### src/rtl/efi_pkg.sv
// Shared EFI types: crank-engine state encoding and default period width,
// common to the VR conditioner, sync and the injector/ignition drivers.
package efi_pkg;

  localparam int PERIOD_W_DEF = 32;

  typedef enum logic [1:0] {
    ST_IDLE  = 2'd0,
    ST_FIRST = 2'd1,
    ST_RUN   = 2'd2
  } efi_state_e;

endpackage

### src/rtl/vr_glitch_filter.sv
// Resynchronises an asynchronous comparator input and only lets the filtered
// level follow it after FILTER_LEN consecutive cycles of disagreement.
module vr_glitch_filter #(
  parameter int FILTER_LEN = 4
) (
  input  logic clk,
  input  logic reset_n,
  input  logic vrin,
  output logic vr_clean
);

  localparam int CW = (FILTER_LEN > 1) ? $clog2(FILTER_LEN) : 1;
  localparam logic [CW-1:0] LAST = CW'(FILTER_LEN - 1);

  logic          s1;
  logic          s2;
  logic [CW-1:0] stable_cnt;

  // The toggle fires on the FILTER_LEN-th consecutive mismatching cycle,
  // so the counter only needs to reach FILTER_LEN-1 before wrapping.
  always_ff @(posedge clk or negedge reset_n) begin
    if (!reset_n) begin
      s1         <= 1'b0;
      s2         <= 1'b0;
      stable_cnt <= '0;
      vr_clean   <= 1'b0;
    end else begin
      s1 <= vrin;
      s2 <= s1;
      if (s2 == vr_clean) begin
        stable_cnt <= '0;
      end else if (stable_cnt == LAST) begin
        stable_cnt <= '0;
        vr_clean   <= ~vr_clean;
      end else begin
        stable_cnt <= stable_cnt + CW'(1);
      end
    end
  end

endmodule

### src/rtl/vr_conditioner.sv
// Crank VR front end: glitch filter, selected-edge detect, adaptive blanking
// against the previous tooth period, period measurement and stall detection.
module vr_conditioner
  import efi_pkg::*;
#(
  parameter int                  FILTER_LEN   = 4,
  parameter int                  PERIOD_W     = PERIOD_W_DEF,
  parameter int                  BLANK_SHIFT  = 2,
  parameter logic [PERIOD_W-1:0] STALL_CYCLES = PERIOD_W'(32'd4_000_000)
) (
  input  logic                clk,
  input  logic                reset_n,
  input  logic                vrin,
  input  logic                en,
  input  logic                edge_sel,
  output logic                vr_clean,
  output logic                tooth,
  output logic [PERIOD_W-1:0] tooth_period,
  output logic                period_valid,
  output logic                stalled,
  output logic [15:0]         reject_cnt,
  output efi_state_e          state_dbg
);

  efi_state_e          state;
  efi_state_e          state_next;
  logic                clean_d;
  logic                tooth_raw;
  logic [PERIOD_W-1:0] cnt;
  logic [PERIOD_W-1:0] blank_win;
  logic                accept;
  logic                reject;
  logic                stall_hit;
  logic                publish;

  vr_glitch_filter #(.FILTER_LEN(FILTER_LEN)) u_filter (
    .clk      (clk),
    .reset_n  (reset_n),
    .vrin     (vrin),
    .vr_clean (vr_clean)
  );

  // edge_sel is applied at the transition itself, so changing it between
  // transitions can never manufacture a strobe.
  assign tooth_raw = (vr_clean != clean_d) && (vr_clean == ~edge_sel);
  assign blank_win = tooth_period >> BLANK_SHIFT;
  assign publish   = accept && (state != ST_IDLE);
  assign state_dbg = state;

  always_ff @(posedge clk or negedge reset_n) begin
    if (!reset_n) begin
      state   <= ST_IDLE;
      clean_d <= 1'b0;
    end else begin
      state   <= state_next;
      clean_d <= vr_clean;
    end
  end

  always_comb begin
    state_next = state;
    accept     = 1'b0;
    reject     = 1'b0;
    stall_hit  = 1'b0;
    if (!en) begin
      state_next = ST_IDLE;
    end else begin
      case (state)
        ST_IDLE: begin
          if (tooth_raw) begin
            accept     = 1'b1;
            state_next = ST_FIRST;
          end
        end
        ST_FIRST, ST_RUN: begin
          // Stall wins over a coincident edge; that edge is dropped.
          if (cnt >= STALL_CYCLES) begin
            stall_hit  = 1'b1;
            state_next = ST_IDLE;
          end else if (tooth_raw && (state == ST_RUN) && (cnt < blank_win)) begin
            reject = 1'b1;
          end else if (tooth_raw) begin
            accept     = 1'b1;
            state_next = ST_RUN;
          end
        end
        default: state_next = ST_IDLE;
      endcase
    end
  end

  // tooth is a one-cycle strobe; tooth_period/period_valid are already
  // updated in that same cycle, so a consumer samples all three together.
  always_ff @(posedge clk or negedge reset_n) begin
    if (!reset_n) begin
      cnt          <= '0;
      tooth_period <= '0;
      period_valid <= 1'b0;
      stalled      <= 1'b0;
      tooth        <= 1'b0;
      reject_cnt   <= '0;
    end else if (!en) begin
      cnt          <= '0;
      tooth_period <= '0;
      period_valid <= 1'b0;
      stalled      <= 1'b0;
      tooth        <= 1'b0;
    end else begin
      tooth <= accept;
      if (accept) begin
        cnt <= PERIOD_W'(1);
      end else if (cnt != '1) begin
        cnt <= cnt + PERIOD_W'(1);
      end
      if (accept && (state == ST_IDLE)) begin
        stalled <= 1'b0;
      end
      if (publish) begin
        tooth_period <= cnt;
        period_valid <= 1'b1;
      end
      if (stall_hit) begin
        stalled      <= 1'b1;
        period_valid <= 1'b0;
      end
      if (reject && (reject_cnt != 16'hFFFF)) begin
        reject_cnt <= reject_cnt + 16'd1;
      end
    end
  end

endmodule

### config.mk
export PLATFORM = asap7
export DESIGN_NAME = vr_conditioner
export DESIGN_NICKNAME = d
export VERILOG_FILES = /design/src/rtl/efi_pkg.sv /design/src/rtl/vr_glitch_filter.sv /design/src/rtl/vr_conditioner.sv
export SDC_FILE = /design/constraint.sdc
export NUM_CORES = 1
export LEC_CHECK = 0
export ABC_AREA = 1
export BUFFER_PORTS_ARGS = -buffer_cell BUFx2_ASAP7_75t_R
export CORE_MARGIN = 1
export CORE_UTILIZATION = 54
export CORNER = TC
export DETAILED_ROUTE_END_ITERATION = 10
export GPL_TIMING_DRIVEN = 0
export HOLD_SLACK_MARGIN = 10.0
export PLACE_DENSITY = 0.75
export SYNTH_ARGS = -nofsm -noshare
export SYNTH_HDL_FRONTEND = slang
export SYNTH_SLANG_ARGS = --single-unit
### constraint.sdc
# times in ps, capacitances in fF
create_clock -name clk -period 490 [get_ports clk]
set_input_delay 24.5 -clock clk [delete_from_list [all_inputs] [get_ports clk]]
set_output_delay 24.5 -clock clk [all_outputs]
set_load 2 [all_outputs]
==> metrics, run 1 <==
status complete, no violations; Synth top area share 0.3774; Longest Clk Path Bufs 2; CP Buf/Inv Count 2; Max stage delay on crit path between 80 and 90 ps; simple logic cell fraction of the synthesized area 0.2630; Max Slew Vio Count 0; Design Area, Final 105.7 sq um; XOR/XNOR Fraction of Synth Area 0.1226; Arr. time, crit path roughly 450 ps; M4 WL 135 um; Ys Warns 1; vias in the first global route about 5.7k; Starting DRT DRC Count 107; asr flop ratio synth 1.000; Area Growth Syn to Fin 15.63%; Final HPWL DP 1.312 mm; Crit-path slowest cell DFFASRHQNx1; layout cell share with drive strength beyond 1 0.2688; register area share after synthesis 0.3774; cell taking the most area after synthesis DFFASRHQNx1; power per cell area 3931 nW/um^2; post-CTS setup buffers 0; Yosys reg bits 91; top layer in use M5; Slew Limit Headroom 0.5884; power consumption 0.4156 mW; Clk Latency, worst-skew pair 66 ps; First-pass DRT Iterations 4; post-route insts no fill 931; Yosys cell types 36; Avg WL per Cell 1.772 um; Post-Syn Area 91.42 sq um; Hold WC Path Type in -> reg; total gr overflow 0; placed cell count approximately 910; Critical Path, Cell by Cell NOR2x1 -> AND4x1 -> NAND3x1 -> NOR2x1 -> NAND2x1 -> NOR2x2 -> INVx2 -> BUFx6f -> NAND3x1 -> XOR2x2 -> NOR2x2; final core utilization 0.6427; VDD IR max about 1.7 mV; Max Fanout on Critical Path 10; fillers between 800 and 900; post-route setup TNS 0 ps; Req. time, crit path 537 ps; number of port buffers 58; largest cells by area after synthesis DFFASRHQNx1, NAND2x1, XOR2x2; Post-Route WL 1.650 mm; first-pass GRT wire length 2.688 mm; Root Driver BUFx4; M2 WL 622 um; die area 225.3 sq um; largest net degree at the start of global routing 36; Compound-Gate Fraction of Synth Area 0.1496; most frequent cells after synthesis INVx1, NAND2x1, DFFASRHQNx1; RSZ-0062 raised after global routing false; Leakage 89.90 nW; Slew @ Worst Pin 131.7 ps; num ports 59; Layout Nets 838; adder-cell area share of the yosys netlist 0.007177; ANT nets after route 0; vias per std cell roughly 6.4; Via Count around 6.0k; total core area 164.5 sq um; Die Y between 15 and 20 um; cell count after synthesis 661; H-tree Lvls 3; startpoint types flip-flop; Initial Util 0.5559; top_reg_cell synth DFFASRHQNx1; clk_skew 5.280 ps; Min Clock Period, post-route 399.8 ps; max_cap viols 0; endpoints failing hold 0; CTS Buf Count 9; CTS clk-pin slew, worst paths 27 ps; die span in x ~15 um; CTS tree done; Max Fclk 2.501 GHz; GPL Wtd Cong 0.5887; Final period util 0.8159; critical path's top delay family simple AND/OR/NAND/NOR gates; CP Capture Type flip-flop; post-synthesis area per instance 0.1383 sq um; DR WL M3 847 um; DP Area 103.0 sq um; Crit Path Category reg -> reg; clk sinks 91; setup violators final 0; Total GRT Usage 0.09173; diode count 0; top-count cell post-synth INVx1; cell row count 47; largest family of logic cells by synthesized area simple AND/OR/NAND/NOR gates; DR DRC count 0
-- metrics by stage --
| stage | setup WS (ps) | hold slack, ps |
|---|---|---|
| after detailed placement | 97.24 | 30.54 |
| after floorplan | 133.1 | 3.337 |
| final | 90.23 | 14.37 |
| after global routing | 76.78 | 10.85 |
| after CTS | 93.62 | 13.13 |
| after global placement | 101.0 | 31.02 |
-- area by class of cell --
type | count | area, sq um | area share
tie cells | 91 | 3.980 | 0.03766
multi-input cells | 431 | 49.59 | 0.4691
well taps | 94 | 2.741 | 0.02593
repair buffers | 71 | 5.686 | 0.05379
clock buffers | 15 | 1.925 | 0.01821
inverters | 118 | 5.307 | 0.05021
flip-flops and latches | 91 | 34.50 | 0.3263
plain buffers | 20 | 1.983 | 0.01876
-- state kept, by name, indices dropped and copies added, names as in the netlist --
register	cells
u_filter.vr_clean	1
period_valid	1
state_dbg	2
u_filter.stable_cnt	2
u_filter.s1	1
reject_cnt	16
tooth	1
cnt	32
clean_d	1
tooth_period	32
stalled	1
u_filter.s2	1
-- cells in the final DEF (no fill, tap or decap), types with 2 or more instances in the layout --
cell / netlist / routed
DFFASRHQNx1: 91 / 91
BUFx8: 0 / 3
XNOR2x2: 14 / 14
AND5x1: 3 / 3
NAND3x1: 11 / 11
INVx2: 10 / 10
AOI21x1: 24 / 24
NOR3x1: 3 / 3
XOR2x2: 45 / 45
NOR2x1: 63 / 63
INVx1: 108 / 108
XNOR2x1: 8 / 8
BUFx4: 0 / 9
AOI211x1: 14 / 14
MAJx2: 5 / 5
NAND2x2: 4 / 4
NAND2x1: 94 / 94
OR2x2: 2 / 2
BUFx16f: 0 / 2
BUFx3: 8 / 9
AND2x2: 17 / 17
BUFx2: 8 / 77
AND4x1: 7 / 7
NOR2x2: 15 / 15
BUFx10: 0 / 2
BUFx6f: 3 / 3
AO21x1: 11 / 11
OA21x2: 2 / 2
TIEHIx1: 1 / 91
OR4x1: 3 / 3
XOR2x1: 2 / 2
AND3x1: 20 / 20
OAI21x1: 58 / 58
-- timing repair --
action / in CTS / in global routing
setup endpoints to repair: 0 / 0
gates resized for setup: 0 / 0
hold buffers: 11 / 0
endpoints found under the hold margin: 35 / 0
-- kinds of logic (layout without fill, tap and decap cells) --
logic type,count (synthesis),after routing
AOI/OAI and AO/OA,112,112
and+or+nand+nor,245,245
other,1,91
buffers and inverters,138,224
adders and majority gates,5,5
xor gates and xnor gates,69,69
DFF,91,91
-- final timing paths --
kind	from	to	slack (ps)	depth (start not counted)
worst max-delay path	cnt[1]$_DFFE_PN0P_	cnt[16]$_DFFE_PN0P_	90	11
worst min-delay path	en	cnt[0]$_DFFE_PN0P_	14	4
worst max register to register	cnt[1]$_DFFE_PN0P_	cnt[16]$_DFFE_PN0P_	90	11
worst min register to register	u_filter.s1$_DFF_PN0_	u_filter.s2$_DFF_PN0_	47	1
max in group asynchronous	reset_n	u_filter.s2$_DFF_PN0_	401	7
min in group asynchronous	reset_n	tooth_period[7]$_DFFE_PN0P_	28	6
-- power breakdown --
part           internal, mW  total [mW]  switching (mW)
Sequential            0.140       0.151          0.0100
Combinational        0.0423       0.122          0.0791
Clock                0.0725       0.144          0.0710
-- layer usage --
layer / vias to the layer above / GRT usage
M1: 2286 / -
M2: 3360 / 0.2103
M3: 294 / 0.1925
M4: 48 / 0.01862
M5: 0 / 0.02606
M6: 0 / 0
M7: - / 0
-- worst reg2reg max path, delay by kind of cell (launching register included) --
family / cells / stage delay [ps]
xor+xnor: 1 / 32
buf+inv: 2 / 46
flops: 1 / 85
simple gates: 8 / 218
No activity file was read; power rests on OpenSTA's default activity.
==> inputs of run 2 (changes only) <==
--- a/config.mk
+++ b/config.mk
@@ -13,7 +13,7 @@
 export DETAILED_ROUTE_END_ITERATION = 10
 export GPL_TIMING_DRIVEN = 0
 export HOLD_SLACK_MARGIN = 10.0
-export PLACE_DENSITY = 0.75
+export PLACE_DENSITY = 0.78
 export SYNTH_ARGS = -nofsm -noshare
 export SYNTH_HDL_FRONTEND = slang
 export SYNTH_SLANG_ARGS = --single-unit
==> constraint.sdc (replaced) <==
# times in ps, capacitances in fF
create_clock -name clk -period 355 [get_ports clk]
set_input_delay 17.75 -clock clk [delete_from_list [all_inputs] [get_ports clk]]
set_output_delay 17.75 -clock clk [all_outputs]
set_load 2 [all_outputs]
==> metrics, run 2 (synthesized netlist as in run 1, its figures left out) <==
status finished, violations left; violated checks negative setup slack; M4 WL 169 um; Max Slew Vio Count 0; Min Clock Period, post-route 360.0 ps; most common cell after layout, fill and taps aside INVx1; clock share of power 0.301; M2 WL 659 um; total gr overflow 0; CTS tree done; Longest Clk Path Bufs 2; post-route insts no fill 1011; startpoint types flip-flop; Clk Latency, worst-skew pair 68 ps; Via Count 6420; internal power 0.3525 mW; Reg power frac 0.336; setup violators final 27; fillers 765; die area 225.3 sq um; final core utilization 0.7057; Final HPWL DP 1.297 mm; Post-Route WL ~1.8 mm; GPL Wtd Cong slightly above 0.6; Net Sw Power ~0.26 mW; commonest cells after routing, fill and taps aside INVx1, DFFASRHQNx1, TIEHIx1; Starting DRT DRC Count 97; Slew @ Worst Pin ~110 ps; first-pass GRT wire length 2.877 mm; total core area 164.5 sq um; clk_skew 5.284 ps; VDD IR max about 2.4 mV; Total GRT Usage 0.09810; Req. time, crit path 404 ps; Layout Nets 917; Hold WC Path Type in -> reg; Max Fclk 2.778 GHz; CTS Buf Count 9; CTS clk-pin slew, worst paths 29 ps; Slew Limit Headroom 0.6511; DR DRC count 0; clk sinks a little over 90; area occupied by multi-input gates 51.42 sq um; Root Driver BUFx4; Sw Share 0.4231; RSZ-0062 raised after global routing true; max_cap viols 0; diode count 0; Initial Util 0.5559; register area 34.50 sq um; setup ws final -5.036 ps; Final period util 1.014; endpoints failing hold 0; power consumption between 0.6 and 0.7 mW; Avg WL per Cell 1.823 um; CP Capture Type flip-flop; Crit Path Category reg -> reg; Leakage 111.4 nW; power per cell area 5267 nW/um^2; die span in x 15.01 um; Die Y 15.01 um; Max Fanout on Critical Path 7; placed cell count 905; vias in the first global route 5945; num ports a little under 60; cell row count 47; First-pass DRT Iterations 4; DR WL M3 973 um; Area Growth Syn to Fin 26.95%; combinational share of power 0.363; Arr. time, crit path 409 ps; layout cell share with drive strength beyond 1 0.3751; ANT nets after route 0; H-tree Lvls 3; top flop regs cnt (32), tooth_period (32), reject_cnt (16); largest net degree at the start of global routing 35; vias per std cell 6.350; number of port buffers a little under 60
-- run 2: cell types whose count changed in the layout (fill, tap and decap cells not counted), moves of 13 or more --
cell,before,now
INVx1,108,93
NAND2x2,4,18
INVx2,10,23
BUFx3,9,71
NAND2x1,94,80
BUFx6f,3,17
-- run 2: layer usage --
| metal | global-route usage | vias up | part of all wire |
|---|---|---|---|
| M1 | - | 2437 | - |
| M2 | 0.2224 | 3606 | 0.36 |
| M3 | 0.2081 | 329 | 0.53 |
| M4 | 0.02192 | 48 | 0.092 |
| M5 | 0.02533 | 0 | 0.022 |
| M6 | 0 | 0 | 0 |
| M7 | 0 | - | 0 |
-- run 2: power by group through the flow --
stage	clock [mW]	sequential, mW	combinational [mW]
finish	0.184	0.205	0.222
global route	0.196	0.206	0.232
CTS	0.186	0.205	0.203
detailed placement	0	0.214	0.165
global placement	0	0.213	0.161
floorplan	0	0.212	0.135
-- run 2: worst paths after layout --
check                                      start                           end  slack [ps]  cells past startpoint
max                          cnt[27]$_DFFE_PN0P_  tooth_period[11]$_DFFE_PN0P_          -5                     13
min                                     edge_sel      state_dbg[0]$_DFFE_PN0P_          14                      6
max reg2reg                  cnt[27]$_DFFE_PN0P_  tooth_period[11]$_DFFE_PN0P_          -5                     13
min reg2reg                u_filter.s1$_DFF_PN0_         u_filter.s2$_DFF_PN0_          46                      1
max in group asynchronous                reset_n     reject_cnt[9]$_DFFE_PN0P_         291                      6
min in group asynchronous                reset_n   tooth_period[5]$_DFFE_PN0P_          22                      5
-- run 2: cell type report --
type | instances | area share
Tap cell | 94 | 0.02362
Inverter | 118 | 0.04786
Tie cell | 91 | 0.03430
Multi-Input combinational cell | 431 | 0.4431
Sequential cell | 91 | 0.2972
Timing Repair Buffer | 151 | 0.1172
Clock inverter | 6 | 0.006658
Buffer | 19 | 0.02035
Clock buffer | 10 | 0.009673
-- run 2: worst max-delay path, cell delays in order, from the launching register on --
cell and delay [ps]:
DFFASRHQNx1 83, XOR2x1 38, BUFx3 24, OAI21x1 13, AOI21x1 13, OAI21x1 20, INVx1 15, OAI21x1 10
OAI21x1 16, BUFx6f 22, NOR3x2 27, BUFx6f 33, NAND2x1 13, OAI21x1 9
-- run 2: repair_timing --
item	in CTS	in global routing
endpoints found under the setup margin	68	70
hold endpoints to repair	99	0
hold buffers	12	0
setup buffers	57	15
cloned	2	5
pin swaps	14	18
resized for setup	32	46
-- run 2: stage by stage --
step / cell area [sq um] / hold WS (ps) / worst slack (ps) / setup TNS [ps]
floorplan: 95.37 / -3.413 / 0.5903 / 0
global placement: 102.3 / 24.32 / -32.74 / -1114
detailed placement: 103.0 / 23.83 / -37.12 / -1338
CTS: 112.3 / 10.72 / 0.1816 / 0
global route: 116.1 / 11.95 / -16.72 / -578.2
finish: 116.1 / 14.49 / -5.036 / -63.04
==> inputs of run 3 (changes only) <==
--- a/config.mk
+++ b/config.mk
@@ -13,7 +13,7 @@
 export DETAILED_ROUTE_END_ITERATION = 10
 export GPL_TIMING_DRIVEN = 0
 export HOLD_SLACK_MARGIN = 10.0
-export PLACE_DENSITY = 0.78
+export PLACE_DENSITY = 0.87
 export SYNTH_ARGS = -nofsm -noshare
 export SYNTH_HDL_FRONTEND = slang
 export SYNTH_SLANG_ARGS = --single-unit
==> metrics, run 3 (synthesized netlist as in run 1, its figures left out) <==
status finished, violations left; violated checks negative setup slack; H-tree Lvls 3; post-route setup TNS -122.2 ps; setup ws final -9.504 ps; Design Area, Final 114.2 sq um; endpoints failing hold 0; Final HPWL DP roughly 1.2 mm; placed cell count 905; Area Growth Syn to Fin 24.93%; Via Count 6407; commonest cells after routing, fill and taps aside INVx1, NAND2x1, DFFASRHQNx1, TIEHIx1, BUFx3; DR DRC count 0; Min Clock Period, post-route 364.5 ps; Root Driver BUFx4; total core area 164.5 sq um; Hold WS 13.47 ps; vias per std cell roughly 6.4; most common cell after layout, fill and taps aside INVx1; Crit Path Category reg -> reg; max_cap viols 0; power consumption 0.6047 mW; Slew @ Worst Pin 112.0 ps; M4 WL 176 um; DP Area just over 100 sq um; Max Fanout on Critical Path 10; VDD IR max 2.622 mV; clk_skew 5.654 ps; diode count 0; Die Y between 15 and 20 um; DR WL M3 roughly 890 um; Max stage delay on crit path 84 ps; Avg WL per Cell 1.738 um; Req. time, crit path 405 ps; CP Capture Type flip-flop; First-pass DRT Iterations 3; Slew Limit Headroom 0.6500; cell row count 47; Reg power frac 0.340; Longest Clk Path Bufs 2; Leakage ~110 nW; Initial Util 0.5559; number of port buffers 58; CTS tree done; combinational share of power 0.360; top layer in use M5; vias in the first global route 5889; top flop regs cnt (32), tooth_period (32), reject_cnt (16); first-pass GRT wire length approximately 2.8 mm; clk sinks 91; clock share of power 0.300; largest net degree at the start of global routing 38; internal power 0.3524 mW; Critical Path, Cell by Cell INVx1 -> AND3x1 -> AND4x1 -> INVx1 -> NOR2x2 -> INVx3 -> BUFx6f -> NAND3x1 -> XOR2x2 -> NOR2x2; RSZ-0062 raised after global routing true; pre-CTS WS -36.05 ps; total gr overflow 0; Arr. time, crit path between 400 and 500 ps; ANT nets after route 0; Starting DRT DRC Count 87; GPL Wtd Cong 0.5636; Total GRT Usage 0.09635; Crit-path slowest cell DFFASRHQNx1; Final period util 1.027; Net Sw Power 0.2522 mW; power per cell area 5295 nW/um^2; M2 WL 641 um; Sw Share 0.4171; CP Buf/Inv Count 4; die area 225.3 sq um; CTS Buf Count 9; final core utilization 0.6944; Layout Nets 912; Clk Latency, worst-skew pair roughly 68 ps; startpoint types flip-flop; Post-Route WL 1.748 mm; layout cell share with drive strength beyond 1 0.3509; post-route insts no fill 1006; critical path's top delay family simple AND/OR/NAND/NOR gates; setup violators final 34; Max Fclk 2.743 GHz; CTS clk-pin slew, worst paths just under 30 ps; Hold WC Path Type in -> reg; num ports between 50 and 60; Max Slew Vio Count 0; die span in x 15.01 um
run 3: cell count changes in the layout (fill, tap and decap cells not counted), sizes merged:
| cell | previous run | this run |
|---|---|---|
| BUF | 180 | 175 |
| CKINVDC | 1 | 0 |
| INV | 123 | 124 |
run 3: final timing paths:
kind | startpoint | end | slack [ps] | cells past startpoint
hold / removal | edge_sel | state_dbg[0]$_DFFE_PN0P_ | 13 | 6
max in group asynchronous | reset_n | tooth_period[12]$_DFFE_PN0P_ | 253 | 6
min in group asynchronous | reset_n | reject_cnt[6]$_DFFE_PN0P_ | 19 | 6
setup / recovery | cnt[27]$_DFFE_PN0P_ | cnt[16]$_DFFE_PN0P_ | -10 | 10
hold reg to reg | u_filter.s1$_DFF_PN0_ | u_filter.s2$_DFF_PN0_ | 49 | 1
setup reg to reg | cnt[27]$_DFFE_PN0P_ | cnt[16]$_DFFE_PN0P_ | -10 | 10
run 3: area by class of cell:
cell class | count | area [sq um]
clock buffer | 10 | 1.123
sequential | 91 | 34.50
clock inverter | 6 | 0.5832
inverter | 118 | 5.468
buffer | 18 | 2.406
tie | 91 | 3.980
timing repair buffer | 147 | 13.05
fill | 749 | 50.26
multi-input combinational | 431 | 50.36
tap | 94 | 2.741
run 3: worst min-delay path, delay by kind of cell:
| family | cells | cell delay (ps) |
|---|---|---|
| compound gates | 4 | 43 |
| simple gates | 1 | 22 |
| buf+inv | 1 | 15 |
run 3: what timing repair did:
action | CTS | global route
gates cloned | 2 | 2
resized for setup | 28 | 34
hold endpoints to repair | 99 | 0
pin swaps | 15 | 23
setup endpoints to repair | 66 | 76
hold buffers | 12 | 0
setup buffers | 57 | 15
run 3: power groups by stage:
stage / Sequential, mW / Combinational [mW] / Clock (mW)
2_1_floorplan: 0.212 / 0.135 / 0
3_3_place_gp: 0.213 / 0.161 / 0
3_5_place_dp: 0.214 / 0.165 / 0
4_1_cts: 0.205 / 0.197 / 0.185
5_1_grt: 0.206 / 0.228 / 0.194
6_report: 0.205 / 0.218 / 0.182
run 3: per-layer routing:
metal,track usage,up-vias
M1,-,2429
M2,0.2237,3551
M3,0.2004,383
M4,0.02227,44
M5,0.02371,0
M6,0,0
M7,0,-
